[src/rtl/drop_token_ctrl_pkg.sv]
// Shared Connect Four constants, state encoding and board geometry helpers.
// Used by the token controller and by other keyboard-driven board stages.
package c4_pkg;

    localparam int NUM_COLS  = 7;
    localparam int NUM_ROWS  = 6;
    localparam int BOARD_X0  = 128;
    localparam int BOARD_Y0  = 112;
    localparam int CELL_W    = 56;
    localparam int HOVER_Y   = 40;
    localparam int FALL_STEP = 8;

    localparam logic [7:0] KEY_LEFT  = 8'h50;
    localparam logic [7:0] KEY_RIGHT = 8'h4F;
    localparam logic [7:0] KEY_DROP  = 8'h2C;

    typedef enum logic [1:0] {HOVER, FALL, LAND, DONE} state_t;

    typedef logic [2:0] col_t;
    typedef logic [2:0] row_t;
    typedef logic [9:0] pix_t;

    function automatic pix_t col_x(col_t c);
        return pix_t'(BOARD_X0) + pix_t'(c) * pix_t'(CELL_W);
    endfunction

    function automatic pix_t row_y(row_t r);
        return pix_t'(BOARD_Y0) + pix_t'(r) * pix_t'(CELL_W);
    endfunction

endpackage

[src/rtl/drop_token_ctrl_key_edge.sv]
// Keycode edge detector: one-frame left/right/drop pulses on a new, non-zero keycode.
// A held key produces a single pulse.
module key_edge
    import c4_pkg::*;
(
    input  logic       clk,
    input  logic       rst,
    input  logic [7:0] keycode,
    output logic       left,
    output logic       right,
    output logic       drop
);

    logic [7:0] prev_keycode;
    logic       press;

    always_ff @(posedge clk) begin
        if (rst) prev_keycode <= '0;
        else     prev_keycode <= keycode;
    end

    assign press = (keycode != prev_keycode) && (keycode != 8'd0);
    assign left  = press && (keycode == KEY_LEFT);
    assign right = press && (keycode == KEY_RIGHT);
    assign drop  = press && (keycode == KEY_DROP);

endmodule

[src/rtl/drop_token_ctrl.sv]
// Per-frame falling-token controller: column select, drop animation, column
// fill tracking and a one-frame placement event for the board memory.
module drop_token_ctrl
    import c4_pkg::*;
(
    input  logic       frame_clk,
    input  logic       Reset,
    input  logic [7:0] keycode,
    output logic [9:0] TokenX,
    output logic [9:0] TokenY,
    output logic       TokenPlayer,
    output logic       TokenActive,
    output logic       PlaceValid,
    output logic [2:0] PlaceCol,
    output logic [2:0] PlaceRow,
    output logic       PlacePlayer,
    output logic       BoardFull
);

    state_t                    state, state_n;
    col_t                      col, col_n;
    pix_t                      tok_y, tok_y_n, y_step;
    logic                      player, player_n;
    row_t                      target_row, target_row_n;
    pix_t                      target_y, target_y_n;
    logic [NUM_COLS-1:0][2:0]  heights, heights_n;
    logic                      all_full;
    logic                      k_left, k_right, k_drop;

    key_edge u_key_edge (
        .clk     (frame_clk),
        .rst     (Reset),
        .keycode (keycode),
        .left    (k_left),
        .right   (k_right),
        .drop    (k_drop)
    );

    always_ff @(posedge frame_clk) begin
        if (Reset) begin
            state      <= HOVER;
            col        <= col_t'(3);
            tok_y      <= pix_t'(HOVER_Y);
            player     <= 1'b0;
            target_row <= '0;
            target_y   <= '0;
            heights    <= '0;
        end else begin
            state      <= state_n;
            col        <= col_n;
            tok_y      <= tok_y_n;
            player     <= player_n;
            target_row <= target_row_n;
            target_y   <= target_y_n;
            heights    <= heights_n;
        end
    end

    always_comb begin
        state_n      = state;
        col_n        = col;
        tok_y_n      = tok_y;
        player_n     = player;
        target_row_n = target_row;
        target_y_n   = target_y;
        heights_n    = heights;
        y_step       = tok_y + pix_t'(FALL_STEP);
        case (state)
            HOVER: begin
                if (k_left && col != '0)
                    col_n = col - col_t'(1);
                else if (k_right && col != col_t'(NUM_COLS-1))
                    col_n = col + col_t'(1);
                else if (k_drop && heights[col] < row_t'(NUM_ROWS)) begin
                    target_row_n = row_t'(NUM_ROWS-1) - heights[col];
                    target_y_n   = row_y(target_row_n);
                    state_n      = FALL;
                end
            end
            // Leave FALL on the frame that lands on target_y, so the token
            // spends (target_y-HOVER_Y)/FALL_STEP frames in FALL and shows
            // target_y during the LAND frame.
            FALL: begin
                if (y_step >= target_y) begin
                    tok_y_n = target_y;
                    state_n = LAND;
                end else begin
                    tok_y_n = y_step;
                end
            end
            LAND: begin
                heights_n[col] = heights[col] + 3'd1;
                player_n       = ~player;
                tok_y_n        = pix_t'(HOVER_Y);
                state_n        = HOVER;
            end
            default: ;
        endcase
        // Checked against the post-increment heights so the last LAND goes to DONE.
        all_full = 1'b1;
        for (int c = 0; c < NUM_COLS; c++)
            if (heights_n[c] != row_t'(NUM_ROWS)) all_full = 1'b0;
        if (state == LAND && all_full) state_n = DONE;
    end

    assign TokenX      = col_x(col);
    assign TokenY      = tok_y;
    assign TokenPlayer = player;
    assign TokenActive = (state != DONE);
    assign BoardFull   = (state == DONE);
    assign PlaceValid  = (state == LAND);
    assign PlaceCol    = PlaceValid ? col        : 3'd0;
    assign PlaceRow    = PlaceValid ? target_row : 3'd0;
    assign PlacePlayer = PlaceValid ? player     : 1'b0;

endmodule
[config.mk]
export PLATFORM = asap7
export DESIGN_NAME = drop_token_ctrl
export DESIGN_NICKNAME = d
export VERILOG_FILES = /design/src/rtl/drop_token_ctrl_pkg.sv /design/src/rtl/drop_token_ctrl_key_edge.sv /design/src/rtl/drop_token_ctrl.sv
export SDC_FILE = /design/constraint.sdc
export NUM_CORES = 1
export LEC_CHECK = 0
export ABC_AREA = 1
export BUFFER_PORTS_ARGS = -buffer_cell BUFx2_ASAP7_75t_R
export CORE_MARGIN = 1
export CORE_UTILIZATION = 45
export CORNER = TC
export CTS_CLUSTER_SIZE = 10
export DETAILED_ROUTE_END_ITERATION = 10
export HOLD_SLACK_MARGIN = 10.0
export PLACE_DENSITY = 0.65
export SLEW_MARGIN = 20
export SYNTH_ARGS = -nofsm -noshare
export SYNTH_HDL_FRONTEND = slang
export SYNTH_SLANG_ARGS = --single-unit
[constraint.sdc]
# times in ps, capacitances in fF
create_clock -name frame_clk -period 841 [get_ports frame_clk]
set_input_delay 126.15 -clock frame_clk [delete_from_list [all_inputs] [get_ports frame_clk]]
set_output_delay 126.15 -clock frame_clk [all_outputs]
set_load 2 [all_outputs]
==> results of run 1 <==
metrics by stage:
stage / cell area (µm²) / hold WS (ps) / cells / power [µW] / utilization
after floorplan: 50.7 / 51.1 / 435 / 92.2 / -
after global placement: 52.9 / 52.7 / 521 / 94.1 / 0.490
after detailed placement: 52.9 / 53.2 / 521 / 94.2 / 0.490
after CTS: 53.7 / 51.8 / 529 / 128 / 0.497
after global routing: 53.7 / 53.5 / 529 / 131 / 0.497
final: 53.7 / 51.4 / 529 / 127 / 0.497
worst reg2reg max path, stage by stage (launching register included):
cell and delay [ps]:
DFFHQNx1 158, INVx8 48, OR3x1 49, AOI21x1 14, NOR2x1 56, XOR2x2 61
AOI21x1 18, NOR3x1 21, NAND2x1 13, NOR3x1 20, OAI21x1 13, AOI21x1 13
cell usage in the layout (no fill, tap or decap), types with 2 or more instances in the layout:
cell      instances
AND2x2           27
AND3x1           12
AND4x1            2
AND5x1            3
AO21x1           20
AOI21x1          33
BUFx2            40
DFFHQNx1         50
INVx1            47
INVx2             5
INVx3             2
NAND2x1          38
NAND3x1           2
NOR2x1           87
NOR2x2            3
NOR3x1            3
OA211x2           5
OA21x2            4
OA22x2            2
OAI21x1          27
OAI22x1           4
OR3x1             5
TIELOx1           6
XOR2x2           16
per-layer routing:
layer | vias up | routed length, µm | GRT usage
M1 | 1392 | - | -
M2 | 1893 | 397 | 0.175
M3 | 166 | 444 | 0.146
M4 | 20 | 79 | 0.0195
M5 | 0 | 16 | 0.0153
M6 | 0 | 0 | 0
M7 | - | 0 | 0
state kept, by name, summed over array words and instances (netlist names):
signal,flops
heights,21
u_key_edge.prev_keycode,8
TokenY,7
target_y,5
col,3
target_row,3
state,2
TokenPlayer,1
cells by family (layout without fill, tap and decap cells):
kind of cell             count (synthesis)  in the layout
AO/OA/AOI/OAI                           97             97
flip-flops                              50             50
XOR/XNOR                                18             18
AND/OR/NAND/NOR                        184            184
other                                    1              6
adder cells (fa/ha/maj)                  1              1
buffers and inverters                   79             97
final cells by class:
| cell class | instances | share of cell area |
|---|---|---|
| multi-input combinational | 300 | 0.573 |
| sequential | 50 | 0.272 |
| inverter | 55 | 0.0492 |
| timing repair buffer | 34 | 0.0462 |
| tap | 76 | 0.0413 |
| clock buffer | 7 | 0.0120 |
| tie | 6 | 0.00489 |
| clock inverter | 1 | 0.00190 |
power by group through the flow:
stage               Sequential, µW  Combinational [µW]  Clock [µW]
floorplan                     75.8                16.4           0
global route                  73.9                18.0        39.3
detailed placement            77.1                17.1           0
CTS                           73.8                17.2        37.3
global placement              77.0                17.1           0
finish                        73.7                17.1        36.7
path summary, 6_finish.rpt:
path	startpoint	to	slack, ps	depth (start not counted)
setup / recovery	col[0]$_SDFFE_PP1P_	TokenX[7]	314	7
hold / removal	TokenY[7]$_SDFFE_PP0P_	TokenY[7]$_SDFFE_PP0P_	51	1
setup reg to reg	col[0]$_SDFFE_PP1P_	state[0]$_SDFFE_PP0P_	339	11
hold reg to reg	TokenY[7]$_SDFFE_PP0P_	TokenY[7]$_SDFFE_PP0P_	51	1
==> key figures, run 1 <==
Outcome
  • Status: finished clean

Route
  • Mean number of vias per cell: 6.56
  • Routed WL per cell: 1.77 µm
  • WL final: 937 µm
  • 1st-iter DRT viols: 58
  • Final antenna-violating net count: 0
  • Remaining DRCs: 0
  • Via count: 3471
  • TritonRoute pass-1 iters: 3

Global routing
  • Vias in the first global route: 3254
  • Largest net degree at the start of global routing: 27
  • Global route overflow: 0
  • GRT Util Overall: 0.0734
  • First-pass GRT wire length: 1540 µm

Die
  • Core outline area: 108 µm²
  • Starting Density: 0.467
  • Io pins: 41
  • Die width: 12.6 µm
  • Core Rows: 38
  • Die ar.: 159 µm²
  • Die Y: 12.6 µm

Synthesis
  • Largest family of logic cells by synthesized area: simple AND/OR/NAND/NOR gates
  • Post-synth ARST share: 0
  • Synth area leaders: DFFHQNx1 29%, NOR2x1 15%, AOI21x1 7.6%
  • Compound-Gate Fraction of Synth Area: 0.216
  • Cell with the most instances after synthesis: NOR2x1
  • Post-Synthesis Cells: 430
  • Avg Cell Area, Syn: 0.117 µm²
  • Area leader, netlist: DFFHQNx1
  • Post-synthesis simple-gate area fraction: 0.333
  • Post-synthesis register bit count: 50
  • Adder-cell share of the synthesized area: 0.00260
  • Synth top cells by count: 87 x NOR2x1, 50 x DFFHQNx1, 47 x INVx1, 38 x NAND2x1, 33 x AOI21x1
  • Ys flop type: DFFHQNx1
  • Synth cell types: 36
  • Cell Area, Synth: 50.5 µm²
  • XOR/XNOR share of the synthesized area: 0.0575
  • Yosys top cell area share: 0.289
  • Syn. warnings: 1
  • Post-synthesis sequential area ratio: 0.289

Final layout
  • Antenna Cells: 0
  • Area delta synth->final: 6.35%
  • Filler cells: 578
  • FF/Latch Area: 14.6 µm²
  • Nets: 462
  • Footprint of the multi-input gates: 30.8 µm²
  • Ratio of cells with drive above 1 in the final layout: 0.245

Pwr
  • Combinational Power Share: 0.134
  • Switching Share: 0.280
  • Switching power: 35.7 µW
  • Worst VDD drop: 1.08 mV
  • Reg power frac: 0.578
  • P_leak: 0.0505 µW
  • P_int: 91.7 µW
  • Clock power frac: 0.288
  • Pwr dens: 2370 mW/mm²

Setup path
  • WP data required: 715 ps
  • Crit-path max FO: 19
  • Worst Path Buf+Inv: 4
  • Worst path arrival time: 401 ps
  • Critical path's slowest cell: DFFHQNx1
  • Critical path type: flip-flop to primary output
  • Startpoint Class: flip-flop
  • CP Capture Type: primary output
  • Top delay family on crit path: flip-flops
  • Top cell by count, worst path: INVx1
  • Slowest Stage Delay on Critical Path: 158 ps
  • Worst-path cell chain: INVx8, NAND2x1, INVx1, NOR2x1, INVx1, AO21x1, BUFx2

Placed design
  • Port buffer count: 34
  • Final Wtd Congestion: 0.530
  • Placed wire-length estimate: 724 µm
  • Post-Place Worst Slack: 355 ps

Timing
  • Fin crit share: 0.627
  • Minimum clock period: 527 ps
  • FMAX: 1900 MHz
  • Setup_tns: 0 ps
  • Setup WS post-layout: 314 ps
  • Rel. slew slack: 0.269
  • Final setup fails: 0
  • Max-slew violation count: 0
  • Clock skew: 7.29 ps
  • RSZ-0062 raised after global routing: false
  • Worst slew pin tran: 234 ps
  • Final hold viol count: 0

Clock network
  • Clk root buf: BUFx2
  • Clk buf depth: 2
  • Inserted Clock Buffers: 5
  • Clock transition at path regs: 50 ps
  • Number of gates resized after cts: 0
  • H-tree levels: 2
  • CTS sink count: 50
  • Clock insertion delay at the later pin of the skew report: 60 ps
  • CTS Hold Buffers Added: 0
  • CTS tree: done
  • Number of setup buffers added after CTS: 0

Job
  • MaxCap Viol Count: 0

Min path
  • Worst Hold Class: flip-flop to flip-flop
Power figures use the tool's default switching activity.
==> inputs of run 2 (changes only) <==
Settings changed: ABC_AREA 1 to 0, PLACE_DENSITY 0.65 to 0.66.
Clock period 841 ps to 520 ps, I/O delays scaled along.
==> run 2 against run 1 <==
  * Global-route usage rose by 0.50 points
  * Via count fell by 4.0%
  * Critical path type is now flip-flop to flip-flop
  * Count of clock-buffer cells in the layout did not move
  * Clock power rose by 89%
  * Flip-flop and latch count did not move
==> key figures, run 2 <==
Pwr
  • Total power: 198 µW
  • P_int: 151 µW
  • Worst VDD drop: 1.57 mV
  • Switching power: 46.2 µW
  • Reg power frac: 0.577
  • Clock power frac: 0.350
  • Pwr dens: 3910 mW/mm²
  • P_leak: 0.0512 µW
  • Switching Share: 0.234
  • Combinational Power Share: 0.073

Clock network
  • Clk buf depth: 2
  • CTS Hold Buffers Added: 0
  • Number of gates resized after cts: 0
  • Clock transition at path regs: 48 ps
  • Clock insertion delay at the later pin of the skew report: 60 ps
  • CTS tree: done
  • H-tree levels: 2
  • Inserted Clock Buffers: 5
  • CTS sink count: 50
  • Clk root buf: BUFx2
  • Number of setup buffers added after CTS: 0

Synthesis
  • Avg Cell Area, Syn: 0.126 µm²
  • Synth area leaders: DFFHQNx1 31%, OA211x2 7.5%, NAND2x1 6.9%
  • Post-synth ARST share: 0
  • Synth cell types: 47
  • Cell Area, Synth: 47.0 µm²
  • Post-synthesis sequential area ratio: 0.310
  • Post-Synthesis Cells: 374
  • Yosys top cell area share: 0.310
  • Synth top cells by count: 50 x DFFHQNx1, 39 x INVx1, 37 x NAND2x1, 30 x OA211x2, 23 x AND2x2
  • Ys flop type: DFFHQNx1
  • Post-synthesis register bit count: 50
  • Area leader, netlist: DFFHQNx1
  • Syn. warnings: 1
  • Cell with the most instances after synthesis: DFFHQNx1

Route
  • Final antenna-violating net count: 0
  • TritonRoute pass-1 iters: 4
  • Mean number of vias per cell: 7.09
  • WL final: 947 µm
  • Routed WL per cell: 2.01 µm
  • Via count: 3333
  • 1st-iter DRT viols: 116
  • Remaining DRCs: 0

Die
  • Die width: 12.2 µm
  • Die ar.: 149 µm²
  • Starting Density: 0.463
  • Core outline area: 101 µm²
  • Die Y: 12.2 µm
  • Io pins: 41
  • Core Rows: 37

Timing
  • Final setup fails: 0
  • FMAX: 2310 MHz
  • Worst slew pin tran: 127 ps
  • Setup_tns: 0 ps
  • Fin crit share: 0.834
  • Setup WS post-layout: 86.4 ps
  • Final hold viol count: 0
  • Rel. slew slack: 0.604
  • Minimum clock period: 434 ps
  • Max-slew violation count: 0
  • Clock skew: 7.86 ps
  • RSZ-0062 raised after global routing: false

Setup path
  • Worst-path cell chain: INVx2, OR5x1, NAND2x1, AND5x1, AND4x1, OA211x2, AO31x2, OA211x2
  • Slowest Stage Delay on Critical Path: 113 ps
  • Crit-path max FO: 17
  • Startpoint Class: flip-flop
  • Reg2reg path depth: 8
  • RR Endpoint: state[1]$_SDFFE_PP0P_
  • WP data required: 565 ps
  • RR Startpoint: col[0]$_SDFFE_PP1P_
  • Worst path arrival time: 479 ps
  • CP Capture Type: flip-flop
  • Critical path type: flip-flop to flip-flop
  • Top cell by count, worst path: OA211x2
  • Reg2Reg Setup Slack: 86 ps
  • Critical path's slowest cell: DFFHQNx1

Final layout
  • Number of flip-flops in the largest register: 21
  • Area delta synth->final: 7.58%
  • Filler cells: 536
  • Antenna Cells: 0
  • Final Cell Area: 50.5 µm²
  • FF/Latch Area: 14.6 µm²
  • Ratio of cells with drive above 1 in the final layout: 0.399
  • Top reg by flops: heights
  • Footprint of the multi-input gates: 27.7 µm²
  • Nets: 405
  • Post-layout util: 0.498
  • Most frequent cells in the layout: 50 x DFFHQNx1, 40 x BUFx2, 39 x INVx1
  • Most common cell after layout, fill and taps aside: DFFHQNx1

Global routing
  • First-pass GRT wire length: 1520 µm
  • Largest net degree at the start of global routing: 39
  • GRT Util Overall: 0.0783
  • Vias in the first global route: 3112
  • Global route overflow: 0

Placed design
  • Dpl cell area: 49.6 µm²
  • Placed wire-length estimate: 718 µm
  • Post-Place Worst Slack: 98.9 ps
  • Final Wtd Congestion: 0.543
  • Port buffer count: 34

Min path
  • Hold path cells: 2
  • WHS Endpoint: u_key_edge.prev_keycode[3]$_SDFF_PP0_
  • Hold_sp: keycode[3]
  • Worst Hold Class: input port to flip-flop

Job
  • MaxCap Viol Count: 0

Outcome
  • Status: finished clean
-- run 2: cell count changes after synthesis, sizes merged, moves of 6 or more --
cell / delta
AOI21: -29
BUF: +6
INV: -13
NOR2: -75
OA21: +10
OA211: +25
OAI21: -21
OR2: +6
OR4: +10
OR5: +8
XNOR2: +17
XOR2: -15
-- run 2: worst max-delay path, delay by kind of cell (launching register included) --
kind | cells | cell delay [ps]
flip-flops | 1 | 113
AO/OA/AOI/OAI | 3 | 77
buffers and inverters | 1 | 48
AND/OR/NAND/NOR | 4 | 178
-- run 2: cell type report --
class,count,area share
well taps,74,0.0427
flip-flops and latches,50,0.289
repair buffers,39,0.0577
clock inverters,1,0.00144
tie cells,6,0.00519
multi-input cells,251,0.549
inverters,42,0.0378
clock buffers,7,0.0173
-- run 2: power by group through the flow --
stage | logic [µW] | clock network (µW) | registers [µW]
floorplan | 12.2 | 0 | 119
global placement | 14.2 | 0 | 119
detailed placement | 14.4 | 0 | 119
CTS | 14.4 | 70.0 | 114
global route | 15.1 | 73.9 | 114
finish | 14.4 | 69.3 | 114
-- run 2: worst max path at each step --
stage                              from                     to  slack (ps)  cells past startpoint
finish              col[0]$_SDFFE_PP1P_  state[1]$_SDFFE_PP0P_          86                      8
global route        col[0]$_SDFFE_PP1P_  state[1]$_SDFFE_PP0P_          76                      8
floorplan           col[1]$_SDFFE_PP1P_  state[1]$_SDFFE_PP0P_         174                     10
detailed placement  col[0]$_SDFFE_PP1P_  state[1]$_SDFFE_PP0P_          99                      8
CTS                 col[0]$_SDFFE_PP1P_  state[1]$_SDFFE_PP0P_          93                      8
global placement    col[0]$_SDFFE_PP1P_  state[1]$_SDFFE_PP0P_         109                      8
-- run 2: cells by family after synthesis --
family / count (synthesis) / share of synthesized area
buf+inv: 72 / 0.0978
other cells: 1 / 0.000931
simple gates: 136 / 0.276
compound gates: 93 / 0.240
flops: 50 / 0.310
fa+ha+maj: 2 / 0.00559
xor+xnor: 20 / 0.0686
-- run 2: per-stage QoR --
step | hold slack [ps] | cells
after floorplan | 64.8 | 379
after global placement | 71.0 | 462
after detailed placement | 71.2 | 462
after CTS | 35.4 | 470
after global routing | 31.8 | 470
final | 36.4 | 470
-- run 2: layer usage --
metal,wire (µm),vias up,global-route usage
M1,-,1327,-
M2,369,1783,0.184
M3,481,190,0.161
M5,30,0,0.0180
M6,0,0,0
M7,0,-,0
M4,65,33,0.0163
==> inputs of run 3 (changes only) <==
Clock period 520 ps to 410 ps, I/O delays scaled along.
==> run 3 against run 2 <==
  * Count of clock-buffer cells in the layout is 1 higher
  * First-iteration DRC count grew 12%
  * Register-to-register slack worse by 71 ps
  * Flip-flop and latch count is the same
  * Maximum frequency grew 9.8%
  * Clock power up 8.1%
==> key figures, run 3 (synthesis results as in run 2) <==
Route
  • Routed WL per cell: 2.00 µm
  • Final antenna-violating net count: 0
  • TritonRoute pass-1 iters: 4
  • Via count: 3376
  • WL final: 960 µm
  • 1st-iter DRT viols: 130
  • Mean number of vias per cell: 7.03
  • Remaining DRCs: 0

Final layout
  • Nets: 415
  • Filler cells: 552
  • Most common cell after layout, fill and taps aside: DFFHQNx1
  • Area delta synth->final: 9.28%
  • Top reg by flops: heights
  • Number of flip-flops in the largest register: 21
  • FF/Latch Area: 14.6 µm²
  • Ratio of cells with drive above 1 in the final layout: 0.414
  • Most frequent cells in the layout: 50 x DFFHQNx1, 40 x BUFx2, 39 x INVx1
  • Footprint of the multi-input gates: 27.7 µm²
  • Antenna Cells: 0
  • Post-layout util: 0.506

Timing
  • RSZ-0062 raised after global routing: false
  • Final setup fails: 0
  • Max-slew violation count: 0
  • Final hold viol count: 0
  • Minimum clock period: 395 ps
  • Fin crit share: 0.963
  • Rel. slew slack: 0.689
  • Worst slew pin tran: 99.6 ps
  • Setup WS post-layout: 15.3 ps
  • FMAX: 2530 MHz
  • Setup_tns: 0 ps
  • Clock skew: 7.49 ps

Setup path
  • Worst-path cell chain: BUFx6f, OR2x2, OR4x1, NAND2x1, AND4x1, AND4x1, OA211x2, AO31x2, OA211x2
  • RR Startpoint: col[0]$_SDFFE_PP1P_
  • WP data required: 455 ps
  • Top delay family on crit path: simple AND/OR/NAND/NOR gates
  • Startpoint Class: flip-flop
  • Critical path type: flip-flop to flip-flop
  • Reg2reg path depth: 9
  • CP Capture Type: flip-flop
  • Slowest Stage Delay on Critical Path: 78 ps
  • Reg2Reg Setup Slack: 15 ps
  • Crit-path max FO: 13
  • RR Endpoint: state[1]$_SDFFE_PP0P_
  • Worst Path Buf+Inv: 1
  • Critical path's slowest cell: DFFHQNx1
  • Worst path arrival time: 439 ps

Die
  • Die ar.: 149 µm²
  • Core Rows: 37
  • Die width: 12.2 µm
  • Core outline area: 101 µm²
  • Starting Density: 0.463
  • Io pins: 41
  • Die Y: 12.2 µm

Pwr
  • Pwr dens: 4630 mW/mm²
  • Clock power frac: 0.315
  • P_int: 182 µW
  • Switching Share: 0.236
  • Worst VDD drop: 1.61 mV
  • Reg power frac: 0.607
  • P_leak: 0.0533 µW
  • Combinational Power Share: 0.078
  • Switching power: 56.2 µW

Placed design
  • Final Wtd Congestion: 0.550
  • Post-Place Worst Slack: 25.3 ps
  • Placed wire-length estimate: 743 µm
  • Port buffer count: 34

Outcome
  • Status: finished clean

Clock network
  • Inserted Clock Buffers: 5
  • Clk root buf: BUFx2
  • Number of gates resized after cts: 0
  • H-tree levels: 2
  • CTS sink count: 50
  • CTS Hold Buffers Added: 0
  • Number of setup buffers added after CTS: 0
  • Clk buf depth: 2
  • CTS tree: done
  • Clock transition at path regs: 48 ps
  • Clock insertion delay at the later pin of the skew report: 59 ps

Min path
  • Hold_sp: keycode[3]
  • Hold path cells: 2
  • Worst Hold Class: input port to flip-flop
  • WHS Endpoint: u_key_edge.prev_keycode[3]$_SDFF_PP0_

Global routing
  • Global route overflow: 0
  • GRT Util Overall: 0.0787
  • Largest net degree at the start of global routing: 38
  • First-pass GRT wire length: 1550 µm
  • Vias in the first global route: 3194

Job
  • MaxCap Viol Count: 0
## run 3: changes by cell type in the layout (fill, tap and decap cells not counted)
cell	before	now
BUFx4f	0	1
BUFx3	5	13
BUFx10	0	1
BUFx6f	0	2
INVx3	1	0
BUFx24	1	0
## run 3: power by group through the flow
stage	Clock (µW)	Combinational, µW	Sequential [µW]
detailed placement	0	18.5	151
global route	79.6	19.4	145
global placement	0	18.3	151
CTS	76.4	18.5	144
finish	74.9	18.4	144
floorplan	0	15.4	151
## run 3: worst max path at each step
stage	startpoint	to	slack, ps	depth (start not counted)
after floorplan	col[1]$_SDFFE_PP1P_	state[1]$_SDFFE_PP0P_	64	10
after global placement	col[0]$_SDFFE_PP1P_	state[1]$_SDFFE_PP0P_	32	9
after detailed placement	col[0]$_SDFFE_PP1P_	state[1]$_SDFFE_PP0P_	25	9
after CTS	col[0]$_SDFFE_PP1P_	state[1]$_SDFFE_PP0P_	18	9
after global routing	col[0]$_SDFFE_PP1P_	state[1]$_SDFFE_PP0P_	7	9
final	col[0]$_SDFFE_PP1P_	state[1]$_SDFFE_PP0P_	15	9
## run 3: final cells by class
class                      count  share of cell area
clock buffer                   8              0.0148
inverter                      42              0.0372
multi-input combinational    251               0.541
sequential                    50               0.284
tap                           74              0.0420
tie                            6             0.00511
timing repair buffer          49              0.0761
## run 3: per-stage QoR
step / instances / cell area, µm² / hold slack [ps] / total power (µW)
3_5_place_dp: 472 / 50.6 / 71.2 / 170
6_report: 480 / 51.3 / 19.3 / 238
4_1_cts: 480 / 51.3 / 19.2 / 239
3_3_place_gp: 472 / 50.6 / 71.8 / 169
2_1_floorplan: 379 / 47.2 / 64.8 / 167
5_1_grt: 480 / 51.3 / 17.0 / 244
## run 3: per-layer routing
layer  wire (µm)  vias up  global-route usage
M7             0        -                   0
M6             0        0                   0
M5            27        0              0.0152
M4            55       36              0.0155
M3           491      169               0.171
M2           386     1824               0.178
M1             -     1347                   -
